<file path="src/rtl/bpr_line_sequencer.sv">
// Bad-pixel-replacer line sequencer: slides a 3-pixel window along each raster
//   line and feeds the left/right neighbours of the centre pixel to the averager.
// Ports: clk/srst; cfg_width (pixels per line, sampled on SOF); s_* input stream;
//   m_* output stream; avg_* averager handshake; err_line_len sticky length error.
// Latency 2 cycles from the right neighbour's accept; backpressure on m_tready
//   stalls the whole pipeline, including the averager through avg_cen.
module bpr_line_sequencer #(
  parameter int PIX_W = 15,
  parameter int CNT_W = 12
) (
  input  logic             clk,
  input  logic             srst,
  input  logic [CNT_W-1:0] cfg_width,
  input  logic [PIX_W-1:0] s_tdata,
  input  logic             s_tvalid,
  output logic             s_tready,
  input  logic             s_tuser,
  input  logic             s_tlast,
  output logic [PIX_W-1:0] m_tdata,
  output logic             m_tvalid,
  input  logic             m_tready,
  output logic             m_tuser,
  output logic             m_tlast,
  output logic             avg_cen,
  output logic [PIX_W-1:0] avg_pix_in_0,
  output logic [PIX_W-1:0] avg_pix_in_1,
  input  logic [PIX_W-1:0] avg_pix_out,
  output logic             err_line_len
);

  localparam int GOOD = PIX_W - 1;

  typedef enum logic [1:0] {IDLE, HOLD1, RUN, FLUSH} state_t;

  state_t           state;
  logic [PIX_W-1:0] l_pix, c_pix, b_pix;
  logic             l_vld, c_sof;
  logic             b_vld, b_sof, b_eol;
  logic [CNT_W-1:0] cnt, width_q;

  logic             adv, acc, emit, mid_line, sof_abort;
  logic [CNT_W-1:0] cnt_nxt, width_eff;

  assign adv      = !m_tvalid || m_tready;
  assign mid_line = (state == HOLD1) || (state == RUN);
  // An SOF inside a line closes the partial line; the SOF beat waits for IDLE.
  assign sof_abort = s_tvalid && s_tuser && mid_line;
  assign s_tready  = !srst && adv && (state != FLUSH) && !(s_tuser && mid_line);
  assign acc       = s_tvalid && s_tready;

  // A centre pixel leaves the window when its right neighbour arrives, or in
  // FLUSH when the line has ended and the right neighbour is absent.
  assign emit    = !srst && adv && ((acc && mid_line) || (state == FLUSH));
  assign avg_cen = emit;
  assign avg_pix_in_0 = (emit && l_vld) ? l_pix : '0;
  assign avg_pix_in_1 = (emit && state != FLUSH) ? s_tdata : '0;

  assign cnt_nxt   = (state == IDLE) ? CNT_W'(1) : cnt + CNT_W'(1);
  // The SOF beat of a one-pixel line must compare against the width it carries.
  assign width_eff = s_tuser ? cfg_width : width_q;

  always_ff @(posedge clk) begin
    if (srst) begin
      state        <= IDLE;
      l_pix        <= '0;
      c_pix        <= '0;
      l_vld        <= 1'b0;
      c_sof        <= 1'b0;
      b_vld        <= 1'b0;
      b_pix        <= '0;
      b_sof        <= 1'b0;
      b_eol        <= 1'b0;
      cnt          <= '0;
      width_q      <= '0;
      err_line_len <= 1'b0;
      m_tvalid     <= 1'b0;
      m_tdata      <= '0;
      m_tuser      <= 1'b0;
      m_tlast      <= 1'b0;
    end else begin
      if (acc && s_tuser) width_q <= cfg_width;
      if ((acc && s_tlast && cnt_nxt != width_eff) || sof_abort)
        err_line_len <= 1'b1;

      case (state)
        IDLE: begin
          if (acc) begin
            c_pix <= s_tdata;
            c_sof <= s_tuser;
            l_vld <= 1'b0;
            cnt   <= cnt_nxt;
            state <= s_tlast ? FLUSH : HOLD1;
          end
        end
        HOLD1, RUN: begin
          if (acc) begin
            l_pix <= c_pix;
            l_vld <= 1'b1;
            c_pix <= s_tdata;
            c_sof <= s_tuser;
            cnt   <= cnt_nxt;
            state <= s_tlast ? FLUSH : RUN;
          end else if (sof_abort && adv) begin
            state <= FLUSH;
          end
        end
        FLUSH: begin
          if (adv) begin
            l_vld <= 1'b0;
            state <= IDLE;
          end
        end
        default: state <= IDLE;
      endcase

      // Stage B and the output register move together so that the averager
      // result (one cycle behind avg_cen) always belongs to stage B.
      if (adv) begin
        b_vld    <= emit;
        b_pix    <= c_pix;
        b_sof    <= c_sof;
        b_eol    <= (state == FLUSH);
        m_tvalid <= b_vld;
        if (b_vld) begin
          m_tdata <= b_pix[GOOD] ? b_pix : avg_pix_out;
          m_tuser <= b_sof;
          m_tlast <= b_eol;
        end
      end
    end
  end

endmodule
</file>
<file path="config.mk">
export PLATFORM = ihp-sg13g2
export DESIGN_NAME = bpr_line_sequencer
export DESIGN_NICKNAME = d
export VERILOG_FILES = /design/src/rtl/bpr_line_sequencer.sv
export SDC_FILE = /design/constraint.sdc
export NUM_CORES = 1
export LEC_CHECK = 0
export BUFFER_PORTS_ARGS = -buffer_cell sg13g2_buf_2
export CORE_ASPECT_RATIO = 0.7
export CORE_UTILIZATION = 40
export CTS_CLUSTER_DIAMETER = 40
export DETAILED_ROUTE_END_ITERATION = 8
export HOLD_SLACK_MARGIN = 0.15
export MAX_ROUTING_LAYER = Metal4
export REMOVE_ABC_BUFFERS = 1
export SETUP_SLACK_MARGIN = 0.5
export SLEW_MARGIN = 20
export SYNTH_ARGS = -nofsm -noshare
export SYNTH_HDL_FRONTEND = slang
export SYNTH_SLANG_ARGS = --single-unit
</file>
<file path="constraint.sdc">
create_clock -name clk -period 1.2 [get_ports clk]
set_clock_uncertainty 0.05 [all_clocks]
set_input_delay 0.06 -clock clk [delete_from_list [all_inputs] [get_ports clk]]
set_output_delay 0.06 -clock clk [all_outputs]
set_load 0.01 [all_outputs]
</file>
<file path="ihp-sg13g2_excerpts/config.mk">
# From ihp-sg13g2/config.mk (excerpt)
# A value set with ?= is a default, which the design's own settings replace.
export DONT_USE_CELLS += \
sg13g2_lgcp_1 \
sg13g2_sighold \
sg13g2_slgcp_1 \
sg13g2_dfrbp_2
export IO_PLACER_V ?= Metal2
export IO_PLACER_H ?= Metal3
export MIN_ROUTING_LAYER    ?= Metal2
export MAX_ROUTING_LAYER    ?= Metal5
</file>
<file path="ihp-sg13g2_excerpts/tech.lef">
# From ihp-sg13g2/lef/sg13g2_tech.lef (excerpt)
LAYER Metal1
  TYPE ROUTING ;
  DIRECTION HORIZONTAL ;
  PITCH 0.42 ;
  WIDTH 0.16 ;
END Metal1
LAYER Metal2
  TYPE ROUTING ;
  DIRECTION VERTICAL ;
  PITCH 0.48 ;
  WIDTH 0.20 ;
END Metal2
LAYER Metal3
  TYPE ROUTING ;
  DIRECTION HORIZONTAL ;
  PITCH 0.42 ;
  WIDTH 0.20 ;
END Metal3
LAYER Metal4
  TYPE ROUTING ;
  DIRECTION VERTICAL ;
  PITCH 0.48 ;
  WIDTH 0.20 ;
END Metal4
LAYER Metal5
  TYPE ROUTING ;
  DIRECTION HORIZONTAL ;
  PITCH 0.42 ;
  WIDTH 0.20 ;
END Metal5
# From ihp-sg13g2/lef/sg13g2_stdcell.lef (excerpt)
SITE CoreSite
  CLASS CORE ;
  SIZE 0.48 BY 3.78 ;
END CoreSite
</file>
<file path="ihp-sg13g2_excerpts/setRC.tcl">
# From ihp-sg13g2/setRC.tcl (excerpt)
# kohm/um and pF/um, for estimates until the routed wires are extracted.
set_layer_rc -layer Metal2 -resistance 2.53519E-03 -capacitance 1.69121E-04
set_layer_rc -layer Metal3 -resistance 1.54329E-03 -capacitance 1.82832E-04
set_layer_rc -layer Metal4 -resistance 6.31424E-04 -capacitance 1.66454E-04
set_layer_rc -layer Metal5 -resistance 6.84051E-04 -capacitance 8.57431E-05
set_wire_rc -signal -resistance 2.07259E-03 -capacitance 1.73072E-04
set_wire_rc -clock -resistance 2.48603E-03 -capacitance 1.44812E-04
</file>
<file path="ihp-sg13g2_excerpts/cells.lib">
/* An excerpt, not the whole library; the values are those that the flow read. It holds, for a
   selection of cell families, the type with the most total area after synthesis (run 1). Some cells
   of the worst setup path after layout (run 1) are included. Some of that path's arcs have their
   delay table, with only the index points near the path's slews and loads. Where several tables fit
   an arc's edges, the slowest sets its delay; tables that set no delay on this path are left out.
   The other tables are samples, cut to their first index points. Everything else is left out. */
/* ihp-sg13g2/lib/sg13g2_stdcell_typ_1p20V_25C.lib */
library (sg13g2_stdcell_typ_1p20V_25C) {
  delay_model : table_lookup;
  capacitive_load_unit (1,pf);
  leakage_power_unit : "1pW";
  time_unit : "1ns";
  voltage_unit : "1V";
  nom_temperature : 25;
  nom_voltage : 1.2;
  operating_conditions (sg13g2_stdcell_typ_1p20V_25C) {
    process : 1;
    temperature : 25;
    voltage : 1.2;
  }
  power_lut_template (POWER_7x7ds1) {
    variable_1 : input_transition_time;
    variable_2 : total_output_net_capacitance;
  }
  lu_table_template (TIMING_DELAY_7x7ds1) {
    variable_1 : input_net_transition;
    variable_2 : total_output_net_capacitance;
  }
  power_lut_template (passive_POWER_7x1ds1) {
    variable_1 : input_transition_time;
  }
  cell (sg13g2_a21o_1) {
    area : 12.7008;
    pin (X) {
      direction : "output";
      function : "((A1*A2)+B1)";
      max_capacitance : 0.3;
      timing () {
        related_pin : "A2";
        timing_sense : positive_unate;
        timing_type : combinational;
        when : "!B1";
        cell_fall (TIMING_DELAY_7x7ds1) {
          index_1 ("0.0186, 0.0966");
          index_2 ("0.001, 0.0234");
          values ( \
            "0.100553, 0.165033", \
            "0.131804, 0.196942" \
          );
        }
      }
    }
    pin (A1) {
      direction : "input";
      capacitance : 0.00271758;
      rise_capacitance : 0.00270998;
      fall_capacitance : 0.00272519;
    }
    pin (A2) {
      direction : "input";
      capacitance : 0.00280734;
      rise_capacitance : 0.00285139;
      fall_capacitance : 0.00276328;
    }
    pin (B1) {
      direction : "input";
      capacitance : 0.00263163;
      rise_capacitance : 0.00269596;
      fall_capacitance : 0.00256731;
    }
  }
  cell (sg13g2_a21oi_1) {
    area : 9.072;
    cell_leakage_power : 114.477;
    pin (Y) {
      direction : "output";
      function : "!((A1*A2)+B1)";
      max_capacitance : 0.3;
      internal_power () {
        related_pin : "B1";
        rise_power (POWER_7x7ds1) {
          index_1 ("0.0186, 0.0966");
          index_2 ("0.001, 0.0234");
          values ( \
            "0.00220478, 0.00264468", \
            "0.00214634, 0.00240001" \
          );
        }
      }
    }
    pin (A1) {
      direction : "input";
      capacitance : 0.00301392;
      rise_capacitance : 0.00298592;
      fall_capacitance : 0.00304192;
    }
    pin (A2) {
      direction : "input";
      capacitance : 0.00304949;
      rise_capacitance : 0.00309582;
      fall_capacitance : 0.00300316;
    }
    pin (B1) {
      direction : "input";
      capacitance : 0.00287829;
      rise_capacitance : 0.0029488;
      fall_capacitance : 0.00280779;
    }
  }
  cell (sg13g2_and2_1) {
    area : 9.072;
    pin (X) {
      direction : "output";
      function : "(A*B)";
      max_capacitance : 0.3;
      timing () {
        related_pin : "B";
        timing_sense : positive_unate;
        timing_type : combinational;
        cell_rise (TIMING_DELAY_7x7ds1) {
          index_1 ("0.0186, 0.0966, 0.174");
          index_2 ("0.001, 0.0234, 0.039");
          values ( \
            "0.0708644, 0.139707, 0.183297", \
            "0.101782, 0.171414, 0.21506", \
            "0.12286, 0.19369, 0.237393" \
          );
        }
      }
    }
    pin (A) {
      direction : "input";
      capacitance : 0.00254256;
      rise_capacitance : 0.00254437;
      fall_capacitance : 0.00254074;
    }
    pin (B) {
      direction : "input";
      capacitance : 0.00253612;
      rise_capacitance : 0.0025895;
      fall_capacitance : 0.00248274;
    }
  }
  cell (sg13g2_buf_8) {
    area : 23.5872;
    pin (X) {
      direction : "output";
      function : "A";
      max_capacitance : 2.4;
      timing () {
        related_pin : "A";
        timing_sense : positive_unate;
        timing_type : combinational;
        cell_rise (TIMING_DELAY_7x7ds1) {
          index_1 ("0.0966, 0.174");
          index_2 ("0.001, 0.1872");
          values ( \
            "0.0936785, 0.167695", \
            "0.118276, 0.194256" \
          );
        }
      }
    }
    pin (A) {
      direction : "input";
      capacitance : 0.00856578;
      rise_capacitance : 0.00870885;
      fall_capacitance : 0.00842272;
    }
  }
  cell (sg13g2_dfrbpq_1) {
    area : 48.9888;
    cell_leakage_power : 510.516;
    pin (Q) {
      direction : "output";
      function : "IQ";
      max_capacitance : 0.3;
    }
    pin (CLK) {
      direction : "input";
      capacitance : 0.00276968;
      rise_capacitance : 0.00296935;
      fall_capacitance : 0.00253673;
      internal_power () {
        rise_power (passive_POWER_7x1ds1) {
          index_1 ("0.0186, 0.0966");
          values ( \
            "0.0110468, 0.0106605" \
          );
        }
      }
    }
    pin (D) {
      direction : "input";
      capacitance : 0.00141962;
      rise_capacitance : 0.00140953;
      fall_capacitance : 0.00142972;
    }
    pin (RESET_B) {
      direction : "input";
      capacitance : 0.00508666;
      rise_capacitance : 0.00509659;
      fall_capacitance : 0.00507838;
    }
    ff (IQ,IQN) {
      clear : "RESET_B'";
      clocked_on : "CLK";
      next_state : "D";
    }
  }
  cell (sg13g2_dfrbpq_2) {
    area : 50.8032;
    pin (Q) {
      direction : "output";
      function : "IQ";
      max_capacitance : 0.6;
      timing () {
        related_pin : "CLK";
        timing_sense : non_unate;
        timing_type : rising_edge;
        cell_fall (TIMING_DELAY_7x7ds1) {
          index_1 ("0.0186, 0.0966, 0.174");
          index_2 ("0.001, 0.0468");
          values ( \
            "0.166796, 0.229169", \
            "0.204373, 0.266674", \
            "0.229688, 0.291984" \
          );
        }
      }
    }
    pin (CLK) {
      direction : "input";
      capacitance : 0.00277906;
      rise_capacitance : 0.00297907;
      fall_capacitance : 0.00254571;
    }
    pin (D) {
      direction : "input";
      capacitance : 0.00142328;
      rise_capacitance : 0.00141333;
      fall_capacitance : 0.00143324;
    }
    pin (RESET_B) {
      direction : "input";
      capacitance : 0.00513072;
      rise_capacitance : 0.00514108;
      fall_capacitance : 0.00512209;
    }
    ff (IQ,IQN) {
      clear : "RESET_B'";
      clocked_on : "CLK";
      next_state : "D";
    }
  }
  cell (sg13g2_nand2_1) {
    area : 7.2576;
    cell_leakage_power : 81.2456;
    pin (Y) {
      direction : "output";
      function : "!(A*B)";
      max_capacitance : 0.3;
      timing () {
        related_pin : "B";
        timing_sense : negative_unate;
        timing_type : combinational;
        cell_fall (TIMING_DELAY_7x7ds1) {
          index_1 ("0.0966, 0.174, 0.3294");
          index_2 ("0.001, 0.0234");
          values ( \
            "0.0596944, 0.16506", \
            "0.0739712, 0.196359", \
            "0.0923331, 0.247586" \
          );
        }
      }
    }
    pin (A) {
      direction : "input";
      capacitance : 0.00288593;
      rise_capacitance : 0.00292764;
      fall_capacitance : 0.00284422;
    }
    pin (B) {
      direction : "input";
      capacitance : 0.00297812;
      rise_capacitance : 0.00309603;
      fall_capacitance : 0.0028602;
    }
  }
  cell (sg13g2_nor2_2) {
    area : 10.8864;
    pin (Y) {
      direction : "output";
      function : "!(A+B)";
      max_capacitance : 0.3;
      timing () {
        related_pin : "B";
        timing_sense : negative_unate;
        timing_type : combinational;
        cell_rise (TIMING_DELAY_7x7ds1) {
          index_1 ("0.0186, 0.0966, 0.174");
          index_2 ("0.0234, 0.039");
          values ( \
            "0.0993172, 0.144975", \
            "0.133242, 0.179925", \
            "0.161613, 0.212425" \
          );
        }
      }
    }
    pin (A) {
      direction : "input";
      capacitance : 0.00580332;
      rise_capacitance : 0.0057576;
      fall_capacitance : 0.00584904;
    }
    pin (B) {
      direction : "input";
      capacitance : 0.00560432;
      rise_capacitance : 0.00575112;
      fall_capacitance : 0.00545751;
    }
  }
}
</file>
# Yosys cells after proc, flatten, opt, wreduce, memory -nomap -nowiden

Index checks and enable logic that the tools add are counted.

Register bits after elaboration: 95
Bits in latches: 0
Output and inout port bits: 51
Memories kept: 0
Bits in writable memories: 0
ROM bits: 0
Logic and storage cells: 72

Equality and inequality tests: 9
Mux-type cells: 16
Multipliers: 0
$add $sub $neg: 1
Shift operators: 0
Reduce and logical (&&, ||, !) cells: 30
$lt $le $gt $ge: 0
Bitwise operators: 0
Div/mod/pow operators: 0

Operator list:

| kind                                                 | number |
|---|---|
| 2-to-1 mux 15 bit                                    | 3 |
| 2-to-1 mux 12 bit                                    | 2 |
| logical AND 1 bit                                    | 15 |
| adder 12 x 1 -> 12 bit (second input constant)       | 1 |
| != test 12 bit                                       | 1 |
| 2-to-1 mux 2 bit                                     | 5 |
| != test 2 bit (second input constant)                | 4 |
| one-hot mux 2 bit (3 select lines)                   | 1 |
| AND reduction 2 bit                                  | 3 |
| AND reduction 3 bit                                  | 2 |
| equality test 2 bit (second input constant)          | 2 |
| logical OR 1 bit                                     | 4 |
| 2-to-1 mux 1 bit                                     | 4 |
| zero test 1 bit                                      | 3 |
| != test 3 bit (second input constant)                | 1 |
| one-hot mux 1 bit (3 select lines)                   | 1 |
| OR reduction 3 bit                                   | 1 |
| equality test 2 x 1 -> 1 bit (second input constant) | 1 |
| zero test 2 bit                                      | 1 |
| OR reduction 2 bit                                   | 1 |

# Logic depth before layout (Yosys ltp)

Gate-level depths: netlist (run 1).

Depth after elaboration: 11
Gate-level depth with buffers: 10
Gate-level depth less buffers: 7

# Worst setup path after synthesis (run 1)

Ideal clock, no wire load.

Path kind: reg2reg
Start: reg state[0]
End: reg width_q[10]
Setup time: 0.124 ns
Arrival: 1.249 ns
Slack: -0.223 ns
Required time: 1.026 ns
Stages on the path, launching flop included: 10
Clock period less this slack: 1.423 ns
Path through: dfrbpq_1 -> buf_8 -> a21o_1 -> a221oi_1 -> and2_1 -> buf_2 -> nand2_2 -> buf_4 -> mux2_1 -> nor2b_1

Word-level cells in the longest chain between the ends: 7
Elaborated cells on any way between the ends: 10

RTL lines:

| item                                                                | line | text |
|---|---|---|
| from (decl)                                                         | 35   | `state_t state;` |
| from (signal assigned)                                              | 92   | `state <= s_tlast ? FLUSH : HOLD1;` |
| from (signal assigned)                                              | 102  | `state <= s_tlast ? FLUSH : RUN;` |
| equality test 2 x 1 -> 1 bit or equality test 2 bit (tied branches) | 45   | `assign mid_line = (state == HOLD1) \|\| (state == RUN);` |
| logical OR 1 bit                                                    | 45   |  |
| logical AND 1 bit                                                   | 48   | `assign s_tready = !srst && adv && (state != FLUSH) && !(s_tuser && mid_line);` |
| zero test 1 bit                                                     | 48   |  |
| logical AND 1 bit (*)                                               | 48   |  |
| net s_tready                                                        | 16   | `output logic s_tready,` |
| logical AND 1 bit (*)                                               | 49   | `assign acc = s_tvalid && s_tready;` |
| logical AND 1 bit (*)                                               | 81   | `if (acc && s_tuser) width_q <= cfg_width;` |
| to (signal assigned)                                                | 81   |  |
| to (decl)                                                           | 39   | `logic [CNT_W-1:0] cnt, width_q;` |

Mark *: on every way through the listed nets, which the timed path passes. The rest lies on a longest branch.
A chain may end at the register's enable or synchronous reset.

# Final worst setup path (run 1)

Start: reg state[0]
End: out avg_pix_in_1[5]

Word-level cells in the longest chain between the ends: 11
Elaborated cells on any way between the ends: 15

RTL lines:

| item                                                                | line | text |
|---|---|---|
| equality test 2 x 1 -> 1 bit or equality test 2 bit (tied branches) | 45   |  |
| logical OR 1 bit                                                    | 45   |  |
| logical AND 1 bit                                                   | 48   |  |
| zero test 1 bit                                                     | 48   |  |
| logical AND 1 bit                                                   | 48   |  |
| logical AND 1 bit                                                   | 49   |  |
| logical AND 1 bit                                                   | 53   | `assign emit = !srst && adv && ((acc && mid_line) \|\| (state == FLUSH));` |
| logical OR 1 bit                                                    | 53   |  |
| logical AND 1 bit                                                   | 53   |  |
| logical AND 1 bit (*)                                               | 56   | `assign avg_pix_in_1 = (emit && state != FLUSH) ? s_tdata : '0;` |
| 2-to-1 mux 15 bit (*)                                               | 56   |  |
| to (decl)                                                           | 26   | `output logic [PIX_W-1:0] avg_pix_in_1,` |

Mark *: on every way between the ends. The rest lies on a longest branch, timed or not.

# Cells and area after synthesis (run 1), for the excerpt's cell types

Instances and area:

| cell             | number | area (µm²) |
|---|---|---|
| dfrbpq_1         | 95     | 4653.9 |
| a21oi_1          | 110    | 997.9 |
| nand2_1          | 113    | 820.1 |
| and2_1           | 36     | 326.6 |
| buf_8            | 4      | 94.3 |
| a21o_1           | 2      | 25.4 |
| nor2_2           | 2      | 21.8 |
| other types (25) | 259    | 2567.3 |
| total            | 621    | 9507.4 |

# Slew, load and delay along the final worst setup path (run 1)

With extracted wires. A load is pins plus wire; the timer also models wire resistance, so a delay can differ from the table's value at that load.

Path kind: reg2out
Launch clock arrival: 0.2938 ns

Arcs:

| cell     | arc    | edge in and out | input wire delay (ns) | input slew (ns) | fanout | load (pF) | cell delay (ns) | output arrival (ns) |
|---|---|---|---|---|---|---|---|---|
| dfrbpq_2 | CLK->Q | rise->fall      | 0.0000                | 0.0279          | 3      | 0.0137    | 0.1885          | 0.4823 |
| a21o_1   | A2->X  | fall->fall      | 0.0002                | 0.0342          | 1      | 0.0056    | 0.1202          | 0.6028 |
| a221oi_1 | B2->Y  | fall->rise      | 0.0000                | 0.0346          | 2      | 0.0103    | 0.1965          | 0.7993 |
| nand2_1  | B->Y   | rise->fall      | 0.0001                | 0.1902          | 2      | 0.0093    | 0.1225          | 0.9219 |
| nor2_2   | B->Y   | fall->rise      | 0.0001                | 0.0817          | 3      | 0.0286    | 0.1419          | 1.0638 |
| buf_8    | A->X   | rise->rise      | 0.0006                | 0.1354          | 5      | 0.0625    | 0.1299          | 1.1943 |
| buf_16   | A->X   | rise->rise      | 0.0015                | 0.0471          | 3      | 0.0226    | 0.0740          | 1.2698 |
| and2_1   | B->X   | rise->rise      | 0.0004                | 0.0209          | 1      | 0.0044    | 0.0821          | 1.3523 |
| buf_2    | A->X   | rise->rise      | 0.0000                | 0.0313          | 1      | 0.0170    | 0.0866          | 1.4389 |

Arrival: 1.4392 ns
Required time: 1.0900 ns
Slack: -0.3492 ns

==> impl_results.md, run 1 <==
- CTS HTree Levels: 4
- Core area: about 0.023 sq mm
- Detail Route Metal3 WL: 9571 um
- Max-slew violations: 0
- Gr busiest metal: Metal2
- Die H: around 160 um
- Number of global-route vias before repair: 5328
- Initial DRC count: 300
- Sink Count: 95
- Run status: finished with violations
- Routed via count: 5150
- Critical Path AT: 1.44 ns
- FF-to-FF setup slack: -0.33 ns
- WS Path Type: reg -> out
- Area Growth Syn to Fin: 57.98%
- Max_cap viols: 0
- Placed instance count: ~880
- Setup violators final: 90
- TritonRoute pass-1 iters: 4
- Metal4 Wirelength: 338 um
- Antenna violation net count after detailed routing: 0
- N_diodes: 0
- CTS Buffer Depth: 2
- Failing checks: max-fanout violations, negative setup slack
- CTS Buf Count: 17
- Commonest cells after routing, fill and taps aside: buf_2 (111), tiehi (95), buf_1 (95)
- Max-fanout violation count: 1
- Metal2 WL: 13450 um
- Sequential-to-total area share from yosys stat: 48.95%
- Yosys warning count: 1
- Worst Setup End Kind: output pin
- RSZ-0062 raised after global routing: true
- Die W: 219.3 um
- Synthesized instance count: 621
- Tot GR Track Use: 11.45%
- Crit-path max FO: 5
- Leakage power: roughly 630 nW
- Layout filler cell count: 1124
- Period utilisation layout: 129.1%
- WP data required: 1.09 ns
- Hold_buf cts: 43
- Initial Utilization: 41.46%
- DRC Markers: 0
- First-pass GRT wire length: 34600 um
- Setup WS post-layout: -0.3492 ns
- Nets: 1033
- Synth top area cells: dfrbpq_1 (49%), a21oi_1 (10%), nand2_1 (8.6%)
- Hpwl dp: around 17000 um
- CP startpoint kind: flip-flop
- Root buffer cell: buf_8
- Mapped Area: 0.009507 sq mm
- Drt via density: 5.234
- Max IR drop VDD: 18.00 mV
- Hold WC Path Type: in -> reg
- Gr ovfl total: 0
- Clock latency on the worst-skew pair: 0.29 ns
- Antenna violations before repair: 0
- WL final: 23360 um
- Tapcell Cnt: 0
- Yosys top cell by area: dfrbpq_1
- Commonest non-fill, non-tap cell in the layout: buf_2
- Worst r2r path cells: 12
- FF+latch area: 0.004694 sq mm
- Reg clk slew, reported paths: 0.03 ns
- Post-synth top flop: dfrbpq_1
- GR Util Metal4: 0%
- Least-Margin Pin Slew: 0.1977 ns
- Yosys top cell area share: 48.95%
- Multi-input logic area: 0.004801 sq mm
- Avg WL per Cell: 23.74 um
- Syn Area/Cell: 15.31 sq um
- GR Util Metal3: 12.88%
- Final Hold Vio Count: 0
- Pwr dens: 572.4 mW/mm^2
- Die area: 0.03596 sq mm
- Max_slew headroom: 92.12%
- #FFs+latches synth: 95
- IO Count: just under 100
- Cell Rows: 33
- Fmax achieved: between 600 and 700 MHz
- GP Congestion: 0.6475
- Cell variety after synth: 32
- Post-Layout Cell Count: 984
- I/O Buffers: 98
- CTS tree: built
- Maximum number of pins on one net before global-route repair: 17
- Fin crit period: about 1.5 ns
- Metal2 GRT Util: 21.00%
- Core Util, Final: 65.50%
- Share of cells above drive strength 1: between 30% and 40%
- Hold path cells: 6
[timing repair]
action / 4_1_cts / 5_1_grt
setup endpoints to repair: 133 / 146
hold endpoints to repair: 49 / 2
pin swaps: 42 / 49
cloned: 0 / 0
gates resized for setup: 102 / 155
setup buffers: 15 / 30
[registers in the layout, summed over array words and instances, names as in the netlist, 2 cells and up]
| register | count |
|---|---|
| width_q | 12 |
| l_pix | 15 |
| c_pix | 15 |
| cnt | 12 |
| state | 2 |
| b_pix | 15 |
| m_tdata | 15 |
[cell usage after synthesis (10+ instances only)]
cell	count
buf_1	33
nand3_1	11
dfrbpq_1	95
nor3_1	12
nor2_1	55
and2_1	36
inv_1	11
o21ai_1	21
nand2_1	113
mux2_1	23
buf_2	11
nor2b_1	33
a21oi_1	110
xnor2_1	10
[where the power goes]
| part | switching, mW | internal [mW] |
|---|---|---|
| clock | 0.951 | 2.00 |
| combinational | 0.530 | 0.631 |
| sequential | 0.0514 | 4.44 |
[layer usage]
metal   vias to the layer above  part of all wire [%]
Metal5                        -                     0
Metal4                        0                   1.4
Metal3                       84                    41
Metal2                     2303                    58
Metal1                     2763                     -
[metrics by stage]
step	hold slack (ns)	worst slack [ns]	total power, mW	area [sq um]	setup TNS (ns)
floorplan	0.06272	-1.064	4.861	9654	-55.74
global placement	0.1923	-0.1950	5.222	11620	-8.479
detailed placement	0.1963	-0.2281	5.242	11620	-13.89
CTS	0.1007	-0.3714	8.404	13830	-20.81
global route	0.1418	-0.4698	8.836	15020	-31.85
finish	0.1533	-0.3492	8.598	15020	-22.94
[critical path, stage by stage (launching register included)]
cell      delay, ns
dfrbpq_2       0.19
a21o_1         0.12
a221oi_1       0.20
nand2_1        0.12
nor2_2         0.14
buf_8          0.13
buf_16         0.07
and2_1         0.08
buf_2          0.09
[kinds of logic after synthesis]
kind of cell           count (synthesis)  share of synthesized area (%)
AND/OR/NAND/NOR                      286                          24.75
buffers and inverters                 66                          6.260
flip-flops                            95                          48.95
XOR/XNOR                              12                          1.832
AO/OA/AOI/OAI                        137                          13.34
other                                  1                        0.07634
multiplexers                          24                          4.790
[final cells by class]
| cell class | count | area share, % |
|---|---|---|
| clock buffer | 17 | 4.989 |
| clock inverter | 1 | 0.03624 |
| inverter | 11 | 0.3986 |
| multi-input combinational | 459 | 31.96 |
| sequential | 95 | 31.25 |
| tie | 95 | 4.590 |
| timing repair buffer | 306 | 26.77 |
[path summary, 6_finish.rpt]
kind,to,startpoint
setup / recovery,avg_pix_in_1[5],state[0]
hold / removal,m_tvalid,m_tready
setup reg to reg,l_pix[1],state[0]
hold reg to reg,l_pix[2],l_pix[2]
Power figures use the tool's default switching activity.
==> run 2: changes to the inputs <==
==> constraint.sdc (replaced) <==
create_clock -name clk -period 2 [get_ports clk]
set_clock_uncertainty 0.05 [all_clocks]
set_input_delay 0.1 -clock clk [delete_from_list [all_inputs] [get_ports clk]]
set_output_delay 0.1 -clock clk [all_outputs]
set_load 0.01 [all_outputs]
==> impl_results.md, run 2 (synthesized netlist as in run 1, its figures left out) <==
- CP startpoint kind: flip-flop
- Worst Setup End Kind: output pin
- Leakage power: 693.7 nW (+11%)
- Routed via count: 5150 (unchanged)
- IO Count: 99 (unchanged)
- Reg clk slew, reported paths: 0.03 ns (about the same)
- Number of global-route vias before repair: 5252 (-1.4%)
- I/O Buffers: 98 (unchanged)
- Max-fanout violation count: 1 (unchanged)
- Setup WS post-layout: 0.3445 ns (+0.6938 ns)
- Hpwl dp: 15850 um (-4.0%)
- N_diodes: 0 (unchanged)
- Die area: 0.03596 sq mm (unchanged)
- FF+latch area: 0.004658 sq mm (-0.77%)
- Share of cells above drive strength 1: 20.02% (-14 points)
- Die H: 164.0 um (unchanged)
- WS Path Type: reg -> out
- Tot GR Track Use: 11.37% (-0.079 points)
- First-pass GRT wire length: 34290 um (-0.88%)
- Antenna violations before repair: 0 (unchanged)
- Period utilisation layout: between 80 and 90%
- Run status: finished with violations
- Core area: 0.02293 sq mm (unchanged)
- Commonest non-fill, non-tap cell in the layout: buf_2
- TritonRoute pass-1 iters: 4 (unchanged)
- Fmax achieved: 604.1 MHz
- Fin crit period: 1.655 ns
- Pwr dens: 373.5 mW/mm^2 (-35%)
- CTS tree: built
- Least-Margin Pin Slew: 0.2724 ns (+0.07478 ns)
- Die W: 219.3 um (unchanged)
- Avg WL per Cell: 23.88 um (+0.59%)
- Crit-path max FO: 7 (+2)
- Critical Path AT: 1.51 ns (+0.07 ns)
- Layout filler cell count: 1180 (+5.0%)
- Root buffer cell: buf_8
- Final Hold Vio Count: 0 (unchanged)
- Hold WC Path Type: in -> reg
- Failing checks: max-fanout violations
- Hold slack: 0.1861 ns (+0.03281 ns)
- CTS HTree Levels: 4 (unchanged)
- Setup violators final: 0 (-100%)
- Max IR drop VDD: 7.330 mV (-59%)
- Multi-input logic area: 0.004364 sq mm (-9.1%)
- Clock latency on the worst-skew pair: 0.30 ns (about the same)
- Initial Utilization: 41.46% (unchanged)
- Tapcell Cnt: 0 (unchanged)
- CTS Buf Count: 17 (unchanged)
- Slowest stage cell, crit path: a221oi_1
- Maximum number of pins on one net before global-route repair: 17 (unchanged)
- WL final: 22300 um (-4.5%)
- Gr ovfl total: 0 (unchanged)
- Max-slew violations: 0 (unchanged)
- DRC Markers: 0 (unchanged)
- Antenna violation net count after detailed routing: 0 (unchanged)
- Area Growth Syn to Fin: 41.97%
- Nets: 983 (-4.8%)
- Cell Rows: 33 (unchanged)
- RSZ-0062 raised after global routing: true
- Cell Chain, Critical Path: a21o_1 -> a221oi_1 -> nand2_2 -> nor2_2 -> buf_8 -> buf_16 -> and2_1 -> buf_2
- Sink Count: 95 (unchanged)
- WP data required: 1.85 ns (+0.76 ns)
- Worst slack, placed: 0.2384 ns (+0.4665 ns)
- Max_cap viols: 0 (unchanged)
- Max_slew headroom: 89.13% (-3.0 points)
- GP Congestion: 0.6498 (+0.36%)
- CTS Buffer Depth: 2 (unchanged)
- Crit path largest cell delay: 0.26 ns (+0.06 ns)
- Commonest cells after routing, fill and taps aside: buf_2 (112), nand2_1 (108), a21oi_1 (106)
- Initial DRC count: 292 (-2.7%)
- Drt via density: 5.514 (+5.4%)
- Core Util, Final: 58.86% (-6.6 points)
- FF-to-FF setup slack: 0.44 ns (+0.77 ns)
[run 2: critical path: cells and delay by family, from the launching register on]
| kind | cells | cell delay (ns) |
|---|---|---|
| AOI/OAI and AO/OA | 2 | 0.38 |
| buffers and inverters | 3 | 0.29 |
| DFF | 1 | 0.20 |
| and+or+nand+nor | 3 | 0.32 |
[run 2: per-layer routing]
metal | GRT usage [%] | wire length (um)
Metal2 | 20.54 | 11950
Metal3 | 12.98 | 9650
Metal4 | 0.06284 | 699
Metal5 | - | 0
[run 2: final cells by class]
| cell class | count | share of cell area [%] |
|---|---|---|
| clock buffers | 17 | 5.552 |
| tie cells | 95 | 5.108 |
| repair buffers | 256 | 22.02 |
| inverters | 11 | 0.4436 |
| flip-flops and latches | 95 | 34.51 |
| clock inverters | 1 | 0.04033 |
| multi-input cells | 459 | 32.33 |
[run 2: path summary, 6_finish.rpt]
| kind | endpoint | depth (start not counted) | from |
|---|---|---|---|
| setup / recovery | avg_pix_in_1[6] | 8 | state[1] |
| hold / removal | cnt[9] | 6 | s_tvalid |
| setup reg to reg | width_q[4] | 9 | state[1] |
| hold reg to reg | l_pix[5] | 2 | l_pix[5] |
[run 2: what timing repair did]
| action | in CTS | in global routing |
|---|---|---|
| gates resized for setup | 40 | 56 |
| endpoints found under the setup margin | 79 | 91 |
| hold buffers | 48 | 0 |
| gates cloned | 0 | 0 |
| endpoints found under the hold margin | 50 | 0 |
| setup buffers | 26 | 25 |
| pin swaps | 18 | 28 |
[run 2: power by group]
group,switching (mW),internal [mW]
registers,0.0285,2.66
clock network,0.574,1.20
logic,0.286,0.297
total,0.889,4.15
[run 2: metrics by stage]
stage / cells / setup TNS [ns] / area, sq um / total power [mW]
after floorplan: 660 / -4.930 / 9654 / 2.917
after global placement: 817 / 0 / 11000 / 3.085
after detailed placement: 817 / 0 / 11000 / 3.096
after CTS: 909 / 0 / 13010 / 4.993
after global routing: 934 / 0 / 13500 / 5.180
final: 934 / 0 / 13500 / 5.042
==> run 3: changes to the inputs <==
==> constraint.sdc (replaced) <==
create_clock -name clk -period 1.7 [get_ports clk]
set_clock_uncertainty 0.05 [all_clocks]
set_input_delay 0.085 -clock clk [delete_from_list [all_inputs] [get_ports clk]]
set_output_delay 0.085 -clock clk [all_outputs]
set_load 0.01 [all_outputs]
==> impl_results.md, run 3 (synthesized netlist as in run 1, its figures left out) <==
- Critical path's top delay family: simple AND/OR/NAND/NOR gates
- Max-fanout violation count: 1 (unchanged)
- Hpwl dp: 16160 um (+1.9%)
- Tapcell Cnt: 0 (unchanged)
- Max_cap viols: 0 (unchanged)
- Tot GR Track Use: 11.83% (+0.46 points)
- Fmax achieved: between 500 and 600 MHz
- Period utilisation layout: 98.14%
- Crit-path max FO: 6 (-1)
- Worst r2r path cells: 10 (+1)
- Setup violators final: 0 (unchanged)
- Hold path endpoint: b_sof
- Initial DRC count: 317 (+8.6%)
- Final Hold Vio Count: 0 (unchanged)
- Worst slack, placed: 0.06615 ns (-0.1722 ns)
- Pwr dens: 428.5 mW/mm^2 (+15%)
- Maximum number of pins on one net before global-route repair: 17 (unchanged)
- Commonest cells after routing, fill and taps aside: buf_2 (119), tiehi (95), dfrbpq_1 (91)
- Setup WS post-layout: 0.03157 ns (-0.3130 ns)
- WL final: 23820 um (+6.8%)
- Switch Pwr: 1.098 mW (+24%)
- Hold_buf cts: 50 (+4.2%)
- Avg WL per Cell: 25.07 um (+5.0%)
- First-pass GRT wire length: 35540 um (+3.6%)
- Run status: finished with violations
- Switch share: 18.16% (+0.54 points)
- IO Count: 99 (unchanged)
- Die H: 164.0 um (unchanged)
- Worst path bufs/invs: 3 (unchanged)
- RSZ-0062 raised after global routing: true
- Min-delay src: m_tready
- Finished Cell Area: 0.01411 sq mm (+4.5%)
- DRC Markers: 0 (unchanged)
- Least-Margin Pin Slew: 0.2333 ns (-0.03914 ns)
- CP startpoint kind: flip-flop
- Die W: 219.3 um (unchanged)
- Hold slack: 0.07622 ns (-0.1099 ns)
- Layout filler cell count: 1164 (-1.4%)
- Initial Utilization: 41.46% (unchanged)
- Clock Power Share: 34.7% (-0.5 points)
- CTS HTree Levels: 4 (unchanged)
- Slowest stage cell, crit path: a221oi_1
- Placed Area: 0.01105 sq mm (+0.49%)
- Antenna violation net count after detailed routing: 0 (unchanged)
- Hold WC Path Type: in -> reg
- R2R Path Start: state[1]
- Final TNS setup: 0 ns (unchanged)
- WP data required: 1.56 ns (-0.29 ns)
- TritonRoute pass-1 iters: 4 (unchanged)
- Max_slew headroom: 90.70% (+1.6 points)
- Reg power frac: 52.3% (-1.0 points)
- Gr ovfl total: 0 (unchanged)
- Core Util, Final: 61.53% (+2.7 points)
- Worst Setup End Kind: output pin
- Antenna violations before repair: 0 (unchanged)
- Max IR drop VDD: 9.286 mV (+27%)
- Reg clk slew, reported paths: 0.03 ns (about the same)
- Cell Rows: 33 (unchanged)
- Cell Chain, Critical Path: a21o_1 -> a221oi_1 -> nand2_1 -> nor2_2 -> buf_8 -> buf_16 -> and2_1 -> buf_2
- Drt via density: 5.462 (-0.94%)
- Routed via count: 5189 (+0.76%)
- Die area: 0.03596 sq mm (unchanged)
- Critical Path AT: 1.53 ns (+0.02 ns)
- CTS Buffer Depth: 2 (unchanged)
- FF-to-FF setup slack: 0.11 ns (-0.33 ns)
- I/O Buffers: 98 (unchanged)
- CTS tree: built
- Crit path largest cell delay: 0.23 ns (-0.03 ns)
- Nets: 999 (+1.6%)
- GP Congestion: 0.6494 (about the same)
- Share of cells above drive strength 1: 28.11% (+8.1 points)
- Number of global-route vias before repair: 5321 (+1.3%)
- N_diodes: 0 (unchanged)
- Failing checks: max-fanout violations
- Root buffer cell: buf_8
- Combinational power share: 13.0% (+1.4 points)
- WS Path Type: reg -> out
- Max-slew violations: 0 (unchanged)
- Leakage power: 661.8 nW (-4.6%)
- Fin crit period: 1.668 ns
- Hold path cells: 5 (-1)
- CTS Buf Count: 17 (unchanged)
- Core area: 0.02293 sq mm (unchanged)
- Commonest non-fill, non-tap cell in the layout: buf_2
- Clock latency on the worst-skew pair: 0.30 ns (about the same)
- Sink Count: 95 (unchanged)
- Pint: 4.948 mW (+19%)
- Area Growth Syn to Fin: 48.42%
- R2r endpoint: cnt[4]
## run 3: cell types whose count changed in the layout (fill, tap and decap cells not counted), moves of 3 or more
cell / change
nand2_2: +27
buf_1: -5
nor2b_2: +3
nor2b_1: -3
a21oi_2: +26
a21oi_1: -26
buf_8: +10
buf_2: +7
nand2_1: -27
## run 3: worst min-delay path: cells and delay by family
kind | cells | cell delay [ns]
and+or+nand+nor | 2 | 0.09
buffers and inverters | 2 | 0.15
AOI/OAI and AO/OA | 1 | 0.05
## run 3: timing repair
action | 4_1_cts | 5_1_grt
endpoints found under the hold margin | 52 | 2
setup buffers | 38 | 24
pin swaps | 20 | 50
gates resized for setup | 78 | 106
setup endpoints to repair | 111 | 123
## run 3: worst max path at each step
stage / from / end / slack [ns] / cells past startpoint
2_1_floorplan: state[0] / cnt[1] / -0.56 / 7
3_3_place_gp: state[1] / cnt[7] / 0.17 / 8
3_5_place_dp: state[1] / cnt[7] / 0.07 / 8
4_1_cts: state[0] / avg_pix_in_1[1] / 0.1 / 8
5_1_grt: state[1] / avg_pix_in_1[4] / -0.09 / 8
6_report: state[1] / avg_pix_in_1[8] / 0.03 / 8
## run 3: metal layers
layer   wire length, um  vias up  share of wire (%)  track usage (%)
Metal1                -     2694                  -                -
Metal2            12460     2340                 52            21.33
Metal3            10230      155                 43            13.27
Metal4             1127        0                4.7           0.4273
Metal5                0        -                  0                -
## run 3: final cells by class
| cell class | instances | area [sq um] | area share, % |
|---|---|---|---|
| inverter | 11 | 59.88 | 0.4243 |
| multi-input combinational | 459 | 4621 | 32.75 |
| clock inverter | 1 | 5.443 | 0.03858 |
| clock buffer | 17 | 749.3 | 5.311 |
| timing repair buffer | 272 | 3324 | 23.56 |
| sequential | 95 | 4661 | 33.03 |
| tie | 95 | 689.5 | 4.886 |
## run 3: power groups by stage
stage	Combinational [mW]	Clock, mW	Sequential [mW]
finish	0.785	2.10	3.16
global route	0.847	2.21	3.17
detailed placement	0.471	0	3.19
CTS	0.644	2.13	3.16
global placement	0.458	0	3.18
floorplan	0.247	0	3.18
## run 3: through the flow
step	cells	total power, mW
6_report	950	6.047
2_1_floorplan	660	3.431
4_1_cts	926	5.929
3_5_place_dp	820	3.659
5_1_grt	950	6.223
3_3_place_gp	820	3.643
